--- src/rtl/mux_arbiter_8to1_32bit_if.sv ---
// Bus bundle for the 8-requester, 32-bit round-robin arbiter.
// master = requester/consumer side, slave = arbiter side.
interface mux_arbiter_8to1_32bit_if;
  logic [7:0]  Req;
  logic [31:0] In0;
  logic [31:0] In1;
  logic [31:0] In2;
  logic [31:0] In3;
  logic [31:0] In4;
  logic [31:0] In5;
  logic [31:0] In6;
  logic [31:0] In7;
  logic        OutReady;
  logic [31:0] Out;
  logic        OutValid;
  logic [7:0]  Grant;
  logic [2:0]  Select;

  modport master (
    output Req, In0, In1, In2, In3, In4, In5, In6, In7, OutReady,
    input  Out, OutValid, Grant, Select
  );

  modport slave (
    input  Req, In0, In1, In2, In3, In4, In5, In6, In7, OutReady,
    output Out, OutValid, Grant, Select
  );
endinterface

--- src/rtl/mux_arbiter_8to1_32bit.sv ---
// Round-robin 8:1 arbiter with a registered 32-bit output and valid/ready handoff.
// One transfer per two cycles at most; the winner's data is held until accepted.
module mux_arbiter_8to1_32bit (
  input  logic                    Clock,
  input  logic                    Reset,
  mux_arbiter_8to1_32bit_if.slave bus
);

  localparam int unsigned NREQ = 8;
  localparam int unsigned DW   = 32;
  localparam int unsigned IW   = 3;

  localparam logic [0:0] IDLE = 1'b0;
  localparam logic [0:0] HOLD = 1'b1;

  logic [0:0]    state_q, state_d;
  logic [IW-1:0] ptr_q, ptr_d;
  logic [DW-1:0] out_q, out_d;
  logic          valid_q, valid_d;
  logic [NREQ-1:0] grant_q, grant_d;
  logic [IW-1:0] select_q, select_d;

  logic [DW-1:0] in_arr [NREQ];
  logic          win_found;
  logic [IW-1:0] win_idx;
  logic [IW-1:0] idx;

  assign in_arr[0] = bus.In0;
  assign in_arr[1] = bus.In1;
  assign in_arr[2] = bus.In2;
  assign in_arr[3] = bus.In3;
  assign in_arr[4] = bus.In4;
  assign in_arr[5] = bus.In5;
  assign in_arr[6] = bus.In6;
  assign in_arr[7] = bus.In7;

  // State and output registers
  always_ff @(posedge Clock) begin
    if (Reset) begin
      state_q  <= IDLE;
      ptr_q    <= '0;
      out_q    <= '0;
      valid_q  <= 1'b0;
      grant_q  <= '0;
      select_q <= '0;
    end else begin
      state_q  <= state_d;
      ptr_q    <= ptr_d;
      out_q    <= out_d;
      valid_q  <= valid_d;
      grant_q  <= grant_d;
      select_q <= select_d;
    end
  end

  // Next-state, winner search starting at the pointer, and next outputs
  always_comb begin
    state_d   = state_q;
    ptr_d     = ptr_q;
    out_d     = out_q;
    valid_d   = valid_q;
    grant_d   = '0;
    select_d  = select_q;
    win_found = 1'b0;
    win_idx   = '0;
    idx       = '0;

    for (int i = 0; i < int'(NREQ); i++) begin
      idx = ptr_q + IW'(i);
      if (!win_found && bus.Req[idx]) begin
        win_found = 1'b1;
        win_idx   = idx;
      end
    end

    case (state_q)
      IDLE: begin
        if (win_found) begin
          out_d    = in_arr[win_idx];
          select_d = win_idx;
          grant_d  = NREQ'(1) << win_idx;
          valid_d  = 1'b1;
          state_d  = HOLD;
        end
      end
      HOLD: begin
        // Completion edge: no arbitration here, pointer moves past the winner
        if (bus.OutReady) begin
          valid_d = 1'b0;
          ptr_d   = select_q + IW'(1);
          state_d = IDLE;
        end
      end
      default: state_d = IDLE;
    endcase
  end

  assign bus.Out      = out_q;
  assign bus.OutValid = valid_q;
  assign bus.Grant    = grant_q;
  assign bus.Select   = select_q;

endmodule

--- src/flat_wrapper.sv ---
// flat-port wrapper written by rule: the top's interface ports become plain ports
module mux_arbiter_8to1_32bit_flat 
  (Clock, Reset, bus_Req, bus_In0, bus_In1, bus_In2, bus_In3, bus_In4, bus_In5, bus_In6, bus_In7, bus_OutReady, bus_Out, bus_OutValid, bus_Grant, bus_Select);
  mux_arbiter_8to1_32bit_if bus_i ();
  input  logic Clock;
  input  logic Reset;
  input wire logic [$bits(bus_i.Req)-1:0] bus_Req;
  input wire logic [$bits(bus_i.In0)-1:0] bus_In0;
  input wire logic [$bits(bus_i.In1)-1:0] bus_In1;
  input wire logic [$bits(bus_i.In2)-1:0] bus_In2;
  input wire logic [$bits(bus_i.In3)-1:0] bus_In3;
  input wire logic [$bits(bus_i.In4)-1:0] bus_In4;
  input wire logic [$bits(bus_i.In5)-1:0] bus_In5;
  input wire logic [$bits(bus_i.In6)-1:0] bus_In6;
  input wire logic [$bits(bus_i.In7)-1:0] bus_In7;
  input wire logic [$bits(bus_i.OutReady)-1:0] bus_OutReady;
  output wire logic [$bits(bus_i.Out)-1:0] bus_Out;
  output wire logic [$bits(bus_i.OutValid)-1:0] bus_OutValid;
  output wire logic [$bits(bus_i.Grant)-1:0] bus_Grant;
  output wire logic [$bits(bus_i.Select)-1:0] bus_Select;
  assign bus_i.Req = bus_Req;
  assign bus_i.In0 = bus_In0;
  assign bus_i.In1 = bus_In1;
  assign bus_i.In2 = bus_In2;
  assign bus_i.In3 = bus_In3;
  assign bus_i.In4 = bus_In4;
  assign bus_i.In5 = bus_In5;
  assign bus_i.In6 = bus_In6;
  assign bus_i.In7 = bus_In7;
  assign bus_i.OutReady = bus_OutReady;
  assign bus_Out = bus_i.Out;
  assign bus_OutValid = bus_i.OutValid;
  assign bus_Grant = bus_i.Grant;
  assign bus_Select = bus_i.Select;
  mux_arbiter_8to1_32bit u_core (.Clock(Clock), .Reset(Reset), .bus(bus_i));
endmodule
--- config.mk ---
export PLATFORM = ihp-sg13g2
export DESIGN_NAME = mux_arbiter_8to1_32bit_flat
export DESIGN_NICKNAME = d
export VERILOG_FILES = /design/src/rtl/mux_arbiter_8to1_32bit_if.sv /design/src/rtl/mux_arbiter_8to1_32bit.sv /design/src/flat_wrapper.sv
export SDC_FILE = /design/constraint.sdc
export NUM_CORES = 1
export LEC_CHECK = 0
export ABC_AREA = 1
export BUFFER_PORTS_ARGS = -buffer_cell sg13g2_buf_2
export CORE_MARGIN = 24
export CORE_UTILIZATION = 49
export DETAILED_ROUTE_END_ITERATION = 10
export PLACE_DENSITY = 0.93
export SLEW_MARGIN = 20
export SYNTH_ARGS = -nofsm -noshare
export SYNTH_HDL_FRONTEND = slang
export SYNTH_SLANG_ARGS = --single-unit
--- constraint.sdc ---
create_clock -name Clock -period 2.57 [get_ports Clock]
set_input_delay 0.257 -clock Clock [delete_from_list [all_inputs] [get_ports Clock]]
set_output_delay 0.257 -clock Clock [all_outputs]
set_load 0.05 [all_outputs]
# After elaboration in Yosys (flattened, before gate mapping)
# Cells that the tools add are included.
[word_totals]
ff_bits = 48
out_inout_bits = 44
in_bits = 267
[classes]
addsub = 8
reduce_logical = 18
shifts = 1
mux = 41
order_cmp = 9
bitwise_logic = 3
n_eq_ne = 2
[ops]
columns = ["operator", "n"]
rows = [
  ["binary-select mux 32 bit (select 3 bit)", 1],
  ["2-to-1 mux 32 bit", 2],
  ["less-than comparator 3 x 4 -> 1 bit, second input constant", 8],
  ["binary-select mux 1 bit (select 3 bit)", 8],
  ["2-to-1 mux 3 bit", 8],
  ["2-to-1 mux 1 bit", 20],
  ["adder 3 bit, second input constant", 4],
  ["left shift 1 x 3 -> 8 bit, first input constant", 1],
  ["logical AND 1 bit", 7],
  ["logical NOT 1 bit", 7],
  ["adder 3 x 1 -> 3 bit, second input constant", 2],
  ["adder 3 x 2 -> 3 bit, second input constant", 2],
  ["AND reduction 2 bit", 3],
  [">= comparator 4 bit, second input constant", 1],
  ["inverter 3 -> 4 bit", 1],
  ["case mux 1 bit (2 select lines)", 2],
  ["OR reduction 3 bit", 1],
  ["inequality test 2 x 1 -> 1 bit, second input constant", 1],
  ["inequality test 2 bit, second input constant", 1],
  ["inverter 1 bit", 2],
]

# Logic depth before layout (Yosys ltp)
# Gate-level depths: netlist of the first run.
[depth]
word_depth = 28
depth_mapped = 25
mapped_depth_nobuf = 22

# Worst setup path after synthesis of the first run
# No wires, ideal clock.
[synth_timing]
path_kind = "register to register"
startpoint = "reg u_core.ptr_q[0]"
endpoint = "reg u_core.out_q[21] (netlist: u_core.bus.Out[21])"
path_stages_with_launch = 25
arrival_ns = 1.800
slack_ns = 0.652
setup_ns = 0.118
t_required_ns = 2.452
cell_sequence = "dfrbpq_1 buf_8 xor2_1 buf_4 nand2_1 o21ai_1 nor2_1 inv_2 nand2_2 inv_2 nand3_1 nor2b_2 nand3_1 nand3_1 nand2_1 buf_4 nor2_2 buf_8 buf_16 nand2_2 o21ai_1 nor2_1 nor2b_2 nand2_1 nand2_1"
[synth_via]
elab_chain_len = 28
elab_cells_between_ends = 58
[synth_rtl]
columns = ["element", "line", "source"]
rows = [
  ["start, declared", "mux_arbiter_8to1_32bit.sv:17", "logic [IW-1:0] ptr_q, ptr_d;"],
  ["start signal, assigned", "mux_arbiter_8to1_32bit.sv:48", "ptr_q <= ptr_d;"],
  ["parallel branches: the longest is 28 deep, another holds adder 3 x 1 -> 3 bit", "-", ""],
  ["end signal, assigned", "mux_arbiter_8to1_32bit.sv:49", "out_q <= out_d;"],
  ["end, declared", "mux_arbiter_8to1_32bit.sv:18", "logic [DW-1:0] out_q, out_d;"],
]
# Parallel ways; which one is timed is not known. The select of a mux whose other input is x is not followed.
# A chain may end at the register's enable or synchronous reset.

# Worst setup path in the final report of the first run
[layout_timing]
startpoint = "reg u_core.ptr_q[0]"
endpoint = "reg u_core.out_q[6] (netlist: u_core.bus.Out[6])"
# The elaborated chain is that of the path after synthesis.

==> results.py, run 1 <==
metrics = {
    "die": {
        "die_w_um": 186.4,
        "fp.dieArea_um2": 34750,
        "taps": 0,
        "die_height_um": 186.4,
        "rows": 35,
        "core_um2": 18290,
        "io_pins": 311,
        "initial_core_util_pct": 51.32,
    },
    "cts": {
        "cts_root_buffer": "buf_4",
        "cts_buffer_depth": 2,
        "cts.sinks": 48,
        "h-tree-depth": 3,
        "cts_buffers": 9,
        "cts_tree": "built",
        "clk_latency_ns": 0.24,
        "hold_buffers": 0,
        "clk_pin_slew_ns": 0.05,
    },
    "global_route": {
        "grt_util_metal4_pct": 0.01302,
        "grt_pass1_vias": 6570,
        "grt_pass1_wl_um": 47110,
        "antenna_found_initial": 0,
        "metal3_usage_pct": 20.71,
        "overflow": 0,
        "grt_busiest_layer": "Metal2",
        "track_usage_pct": 12.39,
        "grt_max_degree": 9,
        "grt_use_metal2_pct": 29.80,
    },
    "placed_design": {
        "place_ws_ns": 0.1436,
        "hpwlAfterDp_um": 29700,
        "io_buffers": 310,
        "place_congestion": 0.6210,
    },
    "critical_path": {
        "required_ns": 2.68,
        "crit_fanout": 8,
        "start_kind": "flip-flop",
        "critPathArrivalTime_ns": 2.51,
        "cpMostUsedCell": "nand2_1",
        "path_buf_inv": 5,
        "crit_type": "flip-flop to flip-flop",
        "endpoint_kind": "flip-flop",
        "cpLargestDelayFamily": "simple AND/OR/NAND/NOR gates",
        "crit_chain": "inv_2 -> buf_1 -> nand2_1 -> nand2_1 -> nand2_1 -> nand2_1 -> nand2_1 -> nand2_2 -> nor3_2 -> nand3_1 -> nor2b_2 -> nand3_1 -> nand2_2 -> nor2b_1 -> nor2b_2 -> nor2_2 -> buf_8 -> buf_2 -> buf_1 -> a21oi_1 -> nand3_1 -> nand2_1 -> nand2_1",
        "crit_slowest_cell": "dfrbpq_2",
        "slowest_delay_ns": 0.23,
    },
    "sta": {
        "tightest_slew_ns": 0.3863,
        "fin_skew_ns": 0.008309,
        "fin_crit_sh_pct": 93.14,
        "fmax_ghz": 0.4178,
        "max-slew-margin-rel_pct": 84.59,
        "setup_ws_ns": 0.1764,
        "finalSetupViolations": 0,
        "hold_viol": 0,
        "hold_ws_ns": 0.2580,
        "drv_fanout": 0,
        "maxSlewViolCount": 0,
        "finalCriticalPeriod_ns": 2.394,
    },
    "layout": {
        "nFillCells": 1006,
        "syn_to_final_growth_pct": 34.51,
        "diodes": 0,
        "finish.net_count": 1518,
        "drive_gt1_share_pct": 32.67,
    },
    "drt": {
        "ant_nets": 0,
        "drtPass1Iterations": 5,
        "drcViolationCount": 0,
        "wirelength_um": 33870,
        "num_vias": 6795,
        "drt_iter0_drc": 510,
        "routed_via_density": 5.440,
        "drt-wirelength-per-cell_um": 27.12,
    },
    "logic_synthesis": {
        "synth_area_um2": 9386,
        "synth_cell_types": 29,
        "yosysWarnings": 1,
        "ys_ff_latch": 48,
        "syn-mean-instance-area_um2": 11.16,
        "ys_seq_area_share_pct": 25.05,
        "syn_inst": 841,
    },
    "power": {
        "leakagePower_nw": 423.8,
        "p_total_mw": 4.092,
        "powerDensity_nw_per_um2": 324.1,
        "vdd_drop_max_uv": 5464,
    },
    "status": {
        "status": "complete, no violations",
    },
    "run": {
        "drv_cap": 0,
    },
    "min_path": {
        "min_path_type": "input pin to flip-flop",
    },
}
-- cell usage in the layout (no fill, tap or decap), drive strengths merged --
cell type / count
dfrbpq: 48
nand2: 298
a22oi: 6
xor2: 2
o21ai: 27
buf: 419
and3: 1
nor2b: 91
nor3: 2
nand4: 2
xnor2: 3
tiehi: 48
nand3: 136
nor2: 54
inv: 44
a21oi: 63
nand3b: 3
nand2b: 2
-- layer usage --
layer | routed length, µm | up-vias
Metal1 | - | 3495
Metal2 | 16580 | 3035
Metal3 | 15810 | 263
Metal4 | 1474 | 2
Metal5 | 2 | -
-- Yosys cell counts --
cell        n  share of area (%)
nand2_1   270                 21
nand3_1   136                 13
nor2b_1    74                7.2
a21oi_1    62                6.0
nor2_1     51                3.9
dfrbpq_1   48                 25
inv_1      40                2.3
nand2_2    28                3.2
o21ai_1    27                2.6
buf_8      18                4.5
nor2b_2    17                2.3
buf_1      14                1.1
buf_4      14                2.2
buf_2      10               0.97
a22oi_1     6               0.69
inv_2       4               0.31
nand3b_1    3               0.41
nor2_2      3               0.35
xnor2_1     3               0.46
buf_16      2               0.97
nand4_1     2               0.23
xor2_1      2               0.31
a21oi_2     1               0.15
and3_1      1               0.14
nand2b_1    1              0.097
nand2b_2    1               0.15
nor3_1      1              0.097
nor3_2      1               0.17
tiehi       1              0.077
-- metrics by stage --
| stage | util, % | instances | instance area, µm² | setup TNS (ns) |
|---|---|---|---|---|
| 2_1_floorplan | - | 888 | 9727 | 0 |
| 5_1_grt | 69.03 | 1249 | 12620 | -0.07798 |
| 3_3_place_gp | 67.75 | 1232 | 12390 | 0 |
| 3_5_place_dp | 67.75 | 1232 | 12390 | 0 |
| 6_report | 69.03 | 1249 | 12620 | 0 |
| 4_1_cts | 68.46 | 1241 | 12520 | 0 |
-- cell families after synthesis --
group | after synthesis | synth area share (%)
and+or+nand+nor | 589 | 52.31
AOI/OAI and AO/OA | 96 | 9.451
other | 1 | 0.07733
buffers and inverters | 102 | 12.33
xor gates and xnor gates | 5 | 0.7733
DFF | 48 | 25.05
-- power by group --
part	switching (mW)	internal (mW)
sequential	0.0590	1.26
clock	0.170	0.129
combinational	1.58	0.892
total	1.81	2.28
-- flip-flops by register name, summed over array words and instances, names as in the netlist --
signal,cells
u_core.bus.Out,32
u_core.bus.OutValid,1
u_core.bus.Grant,8
u_core.bus.Select,3
u_core.ptr_q,3
u_core.state_q,1
-- path summary, 6_finish.rpt --
kind / cells past startpoint / from / end / slack (ns)
min: 4 / Reset / u_core.ptr_q[2]$_SDFFE_PP0P_ / 0.26
max: 23 / u_core.ptr_q[0]$_SDFFE_PP0P_ / u_core.bus.Out[6]$_SDFFE_PP0P_ / 0.18
min reg2reg: 2 / u_core.bus.Out[30]$_SDFFE_PP0P_ / u_core.bus.Out[30]$_SDFFE_PP0P_ / 0.30
max reg2reg: 23 / u_core.ptr_q[0]$_SDFFE_PP0P_ / u_core.bus.Out[6]$_SDFFE_PP0P_ / 0.18
-- cell type report --
class,instances,area [µm²],share of cell area [%]
multi-input cells,690,5877,46.55
clock buffers,9,130.6,1.035
tie cells,48,348.4,2.759
flip-flops and latches,48,2355,18.65
repair buffers,410,3667,29.05
inverters,44,246.8,1.955
-- worst register-to-register path, delay by kind of cell, from the launching register on --
family / cells / stage delay (ns)
and+or+nand+nor: 17 / 1.45
AOI/OAI and AO/OA: 1 / 0.09
DFF: 1 / 0.23
buffers and inverters: 5 / 0.50
-- what timing repair did --
| action | 4_1_cts | 5_1_grt |
|---|---|---|
| setup buffers | 0 | 8 |
| setup endpoints to repair | 0 | 32 |
| gates resized for setup | 0 | 14 |
No activity file was read; power rests on OpenSTA's default activity.
==> run 2, diff against run 1 <==
--- a/config.mk
+++ b/config.mk
@@ -11,6 +11,7 @@
 export CORE_UTILIZATION = 49
 export DETAILED_ROUTE_END_ITERATION = 10
 export PLACE_DENSITY = 0.93
+export RECOVER_POWER = 100
 export SLEW_MARGIN = 20
 export SYNTH_ARGS = -nofsm -noshare
 export SYNTH_HDL_FRONTEND = slang
==> constraint.sdc (replaced) <==
create_clock -name Clock -period 2.4 [get_ports Clock]
set_input_delay 0.24 -clock Clock [delete_from_list [all_inputs] [get_ports Clock]]
set_output_delay 0.24 -clock Clock [all_outputs]
set_load 0.05 [all_outputs]
==> run 2 against run 1 <==
Via count up 2.6%; sequential power is 7% higher; register-to-register slack worse by 0.08 ns; first-iteration DRC count increased by 2.4%; wire length is 2.3% higher; die area did not move; cell count increased by 1.5%; clock-buffer cell count unchanged; maximum frequency grew 3.9%; critical endpoint is now u_core.bus.Out[10]$_SDFFE_PP0P_.
==> results.py, run 2 (synthesis results as in run 1) <==
metrics = {
    "die": {
        "io_pins": 311,
        "initial_core_util_pct": 51.32,
        "core_um2": 18290,
        "rows": 35,
        "die_w_um": 186.4,
        "die_height_um": 186.4,
        "fp.dieArea_um2": 34750,
        "taps": 0,
    },
    "critical_path": {
        "required_ns": 2.52,
        "r2r_start": "u_core.ptr_q[0]$_SDFFE_PP0P_",
        "critPathArrivalTime_ns": 2.42,
        "regToRegSetupSlack_ns": 0.1,
        "endpoint_kind": "flip-flop",
        "crit_fanout": 6,
        "reg2reg_depth": 19,
        "r2r-end": "u_core.bus.Out[10]$_SDFFE_PP0P_",
        "start_kind": "flip-flop",
        "crit_type": "flip-flop to flip-flop",
    },
    "drt": {
        "drt-wirelength-per-cell_um": 27.31,
        "drcViolationCount": 0,
        "drtPass1Iterations": 5,
        "ant_nets": 0,
        "drt_iter0_drc": 522,
        "num_vias": 6970,
        "wirelength_um": 34630,
        "routed_via_density": 5.497,
    },
    "power": {
        "internal_power_mw": 2.515,
        "seqPwrFrac_pct": 31.4,
        "leakagePower_nw": 411.3,
        "p_total_mw": 4.499,
        "pwr-share-clk_pct": 7.3,
        "powerDensity_nw_per_um2": 350.0,
        "comb_power_share_pct": 61.3,
        "vdd_drop_max_uv": 10370,
        "p_sw_share_pct": 44.08,
        "p_switching_mw": 1.983,
    },
    "layout": {
        "final_common_cell": "buf_2",
        "syn_to_final_growth_pct": 36.96,
        "nFillCells": 998,
        "drive_gt1_share_pct": 30.60,
        "finish.net_count": 1537,
        "seq_area_um2": 2355,
        "final_cell_mix": "294 x buf_2, 267 x nand2_1, 136 x nand3_1, 115 x buf_1, 74 x nor2b_1",
        "largest_reg_flops": 32,
        "multiInputGateArea_um2": 5900,
        "diodes": 0,
    },
    "sta": {
        "finalCriticalPeriod_ns": 2.303,
        "fin_tns_setup_ns": 0,
        "setup_ws_ns": 0.09718,
        "fin_skew_ns": 0.009142,
        "max-slew-margin-rel_pct": 87.29,
        "finalSetupViolations": 0,
        "fin_crit_sh_pct": 95.95,
        "tightest_slew_ns": 0.3187,
        "fmax_ghz": 0.4343,
        "maxSlewViolCount": 0,
        "hold_viol": 0,
        "drv_fanout": 0,
    },
    "cts": {
        "cts_buffer_depth": 2,
        "h-tree-depth": 3,
        "cts_root_buffer": "buf_4",
        "clk_latency_ns": 0.24,
        "cts.sinks": 48,
        "clk_pin_slew_ns": 0.05,
        "cts_buffers": 9,
        "hold_buffers": 0,
        "cts_tree": "built",
    },
    "placed_design": {
        "place_congestion": 0.6143,
        "hpwlAfterDp_um": 30070,
        "io_buffers": 310,
        "place_ws_ns": -0.002795,
    },
    "global_route": {
        "grt_pass1_vias": 6688,
        "overflow": 0,
        "antenna_found_initial": 0,
        "grt_pass1_wl_um": 47690,
        "track_usage_pct": 12.55,
        "grt_max_degree": 9,
    },
    "min_path": {
        "hp-start": "Reset",
        "hold_depth": 4,
        "min_to": "u_core.ptr_q[2]$_SDFFE_PP0P_",
        "min_path_type": "input pin to flip-flop",
    },
    "status": {
        "status": "complete, no violations",
    },
    "run": {
        "drv_cap": 0,
    },
}
## run 2: metal layers
layer	GRT usage (%)	vias to the layer above	routed length, µm
Metal1	-	3531	-
Metal4	0.1953	14	1884
Metal2	30.26	3096	17010
Metal3	20.77	329	15700
Metal5	0	-	42
## run 2: power groups by stage
stage | Clock (mW) | Sequential [mW] | Combinational, mW
2_1_floorplan | 0 | 1.72 | 1.67
3_3_place_gp | 0 | 1.42 | 2.48
3_5_place_dp | 0 | 1.43 | 2.55
4_1_cts | 0.332 | 1.41 | 2.56
5_1_grt | 0.362 | 1.43 | 2.98
6_report | 0.329 | 1.41 | 2.76
## run 2: final cells by class
type | instances | area share (%)
Inverter | 44 | 1.920
Sequential cell | 48 | 18.32
Tie cell | 48 | 2.710
Timing Repair Buffer | 429 | 30.13
Multi-Input combinational cell | 690 | 45.90
Clock buffer | 9 | 1.016
## run 2: worst max-delay path, stage by stage (launching register included)
cell and delay [ns]:
dfrbpq_2 0.22, buf_1 0.10, buf_2 0.12, nor2_1 0.07, nand2b_2 0.13, nand2_1 0.06
nand2_2 0.07, nor3_2 0.15, nand3_1 0.14, nor2b_2 0.07, nand3_1 0.15, nand3_1 0.09
nand2_2 0.11, nor2_2 0.16, buf_8 0.13, buf_2 0.11, a21oi_1 0.09, nand2_1 0.05
nand3_1 0.11, nand2_1 0.06
## run 2: how the worst max path moves through the flow
stage	from	to	depth (start not counted)
6_report	u_core.ptr_q[0]$_SDFFE_PP0P_	u_core.bus.Out[10]$_SDFFE_PP0P_	19
3_5_place_dp	u_core.ptr_q[1]$_SDFFE_PP0P_	u_core.bus.Out[16]$_SDFFE_PP0P_	22
2_1_floorplan	u_core.ptr_q[0]$_SDFFE_PP0P_	u_core.bus.Out[21]$_SDFFE_PP0P_	24
3_3_place_gp	u_core.ptr_q[0]$_SDFFE_PP0P_	u_core.bus.Out[7]$_SDFFE_PP0P_	23
4_1_cts	u_core.ptr_q[0]$_SDFFE_PP0P_	u_core.bus.Out[10]$_SDFFE_PP0P_	21
5_1_grt	u_core.ptr_q[0]$_SDFFE_PP0P_	u_core.bus.Out[17]$_SDFFE_PP0P_	20
## run 2: metrics by stage
step           cell area [µm²]  std cells  util [%]  hold WS, ns
2_1_floorplan             9727        888         -       0.2917
3_3_place_gp             12400       1234     67.80       0.2819
3_5_place_dp             12400       1234     67.80       0.2831
4_1_cts                  12540       1243     68.56       0.2348
5_1_grt                  12860       1268     70.29       0.2273
6_report                 12860       1268     70.29       0.2487
## run 2: repair_timing
action | in CTS | in global routing
pin swaps | 0 | 12
endpoints found under the setup margin | 3 | 33
resized for setup | 5 | 47
setup buffers | 0 | 25
==> run 3, diff against run 2 <==
--- a/config.mk
+++ b/config.mk
@@ -10,9 +10,8 @@
 export CORE_MARGIN = 24
 export CORE_UTILIZATION = 49
 export DETAILED_ROUTE_END_ITERATION = 10
-export PLACE_DENSITY = 0.93
+export PLACE_DENSITY_LB_ADDON = 0.2
 export RECOVER_POWER = 100
-export SLEW_MARGIN = 20
 export SYNTH_ARGS = -nofsm -noshare
 export SYNTH_HDL_FRONTEND = slang
 export SYNTH_SLANG_ARGS = --single-unit
==> run 3 against run 2 <==
Flip-flop and latch count is the same; non-clock buffer count increased by 1; register-to-register slack about the same; cell count hardly changed; sequential power about the same.
==> results.py, run 3 (synthesis results as in run 1) <==
metrics = {
    "drt": {
        "drtPass1Iterations": 7,
        "num_vias": 6689,
        "metal2Wirelength_um": 16050,
        "routed_via_density": 5.271,
        "ant_nets": 0,
        "wl_metal3_um": 14620,
        "drcViolationCount": 0,
        "wl_metal4_um": 1627,
        "drt_iter0_drc": 391,
        "drt-wirelength-per-cell_um": 25.57,
        "wirelength_um": 32450,
    },
    "critical_path": {
        "endpoint_kind": "flip-flop",
        "path_buf_inv": 4,
        "cpMostUsedCell": "nand2_1",
        "critPathArrivalTime_ns": 2.42,
        "crit_slowest_cell": "dfrbpq_2",
        "cpLargestDelayFamily": "simple AND/OR/NAND/NOR gates",
        "crit_chain": "xor2_1 -> buf_1 -> nand2_1 -> nand2_2 -> nand2_2 -> nand2_2 -> nor3_2 -> buf_1 -> nand3_1 -> nand2_1 -> nand2_1 -> nand2_1 -> nor2_1 -> nand2_2 -> nor2_2 -> buf_2 -> buf_1 -> nand2_1 -> nor2b_1 -> nand2_1 -> nand3_1 -> nand2_1",
        "required_ns": 2.51,
        "crit_fanout": 7,
        "slowest_delay_ns": 0.25,
        "start_kind": "flip-flop",
        "crit_type": "flip-flop to flip-flop",
    },
    "die": {
        "die_w_um": 186.4,
        "taps": 0,
        "io_pins": 311,
        "die_height_um": 186.4,
        "rows": 35,
        "fp.dieArea_um2": 34750,
        "core_um2": 18290,
        "initial_core_util_pct": 51.32,
    },
    "sta": {
        "finalCriticalPeriod_ns": 2.307,
        "tightest_slew_ns": 0.2758,
        "fmax_ghz": 0.4334,
        "fin_skew_ns": 0.005934,
        "rsz0062_at_grt": "true",
        "max-slew-margin-rel_pct": 89.00,
        "maxSlewViolCount": 0,
        "finalSetupViolations": 0,
        "drv_fanout": 0,
        "setup_ws_ns": 0.09271,
        "hold_viol": 0,
        "fin_crit_sh_pct": 96.14,
    },
    "power": {
        "vdd_drop_max_uv": 10300,
        "leakagePower_nw": 392.1,
        "powerDensity_nw_per_um2": 343.4,
        "p_total_mw": 4.429,
    },
    "layout": {
        "final_cell_mix": "295 x buf_2, 265 x nand2_1, 136 x nand3_1, 114 x buf_1, 74 x nor2b_1",
        "finish.net_count": 1538,
        "diodes": 0,
        "largest_reg_flops": 32,
        "final_common_cell": "buf_2",
        "drive_gt1_share_pct": 31.13,
        "post_layout_nonfiller_instances": 1269,
        "final_area_um2": 12900,
        "syn_to_final_growth_pct": 37.41,
    },
    "min_path": {
        "min_path_type": "input pin to flip-flop",
    },
    "cts": {
        "cts_tree": "built",
        "cts_buffers": 9,
        "h-tree-depth": 3,
        "clk_pin_slew_ns": 0.05,
        "cts_root_buffer": "buf_4",
        "cts.sinks": 48,
        "cts_buffer_depth": 2,
        "clk_latency_ns": 0.23,
        "hold_buffers": 0,
    },
    "placed_design": {
        "placed_cell_area_um2": 12430,
        "dp_cells": 1232,
        "place_congestion": 0.6253,
        "place_ws_ns": -0.03099,
        "io_buffers": 310,
        "hpwlAfterDp_um": 28090,
    },
    "status": {
        "status": "complete, no violations",
    },
    "global_route": {
        "metal3_usage_pct": 19.31,
        "overflow": 0,
        "grt_pass1_wl_um": 45920,
        "track_usage_pct": 11.94,
        "antenna_found_initial": 0,
        "grt_util_metal4_pct": 0.1432,
        "grt_max_degree": 9,
        "grt_pass1_vias": 6508,
        "grt_busiest_layer": "Metal2",
        "grt_use_metal2_pct": 29.17,
    },
    "run": {
        "drv_cap": 0,
    },
}
[run 3: changes by cell type in the layout (fill, tap and decap cells not counted), sizes merged]
cell	before	now
buf	438	439
[run 3: routing by layer]
layer   up-vias  part of all wire, %
Metal5        -                 0.50
Metal4        8                  5.0
Metal3      221                   45
Metal2     2921                   49
Metal1     3539                    -
[run 3: worst paths after layout]
kind	slack (ns)	endpoint	cells past startpoint	startpoint
setup / recovery	0.09	u_core.bus.Out[17]$_SDFFE_PP0P_	22	u_core.ptr_q[1]$_SDFFE_PP0P_
hold / removal	0.25	u_core.bus.Select[2]$_SDFFE_PP0P_	4	Reset
setup reg to reg	0.09	u_core.bus.Out[17]$_SDFFE_PP0P_	22	u_core.ptr_q[1]$_SDFFE_PP0P_
hold reg to reg	0.29	u_core.bus.OutValid$_SDFFE_PP0P_	2	u_core.bus.OutValid$_SDFFE_PP0P_
[run 3: area by class of cell]
type / count / area [µm²]
Clock buffer: 9 / 130.6
Fill cell: 1068 / 5392
Inverter: 44 / 250.4
Multi-Input combinational cell: 690 / 5922
Sequential cell: 48 / 2355
Tie cell: 48 / 348.4
Timing Repair Buffer: 430 / 3890
[run 3: tightest hold or removal path, cell delays in order]
cell and delay (ns):
buf_2 0.07, nor2_1 0.05, inv_1 0.04, o21ai_1 0.05
[run 3: where the power goes]
group / switching, mW / internal, mW
combinational: 1.67 / 1.03
clock: 0.179 / 0.138
sequential: 0.0655 / 1.35
total: 1.92 / 2.51
[run 3: through the flow]
step                      hold WS (ns)  TNS (ns)  util (%)
final                           0.2489         0     70.52
after global placement          0.2810         0     67.96
after CTS                       0.2323         0     68.72
after detailed placement        0.2845  -0.04383     67.96
after floorplan                 0.2917         0         -
after global routing            0.2490    -1.722     70.52
[run 3: repair_timing]
| action | in CTS | in global routing |
|---|---|---|
| setup buffers | 1 | 27 |
| gates resized for setup | 1 | 51 |
| endpoints found under the setup margin | 14 | 34 |
| pin swaps | 1 | 22 |
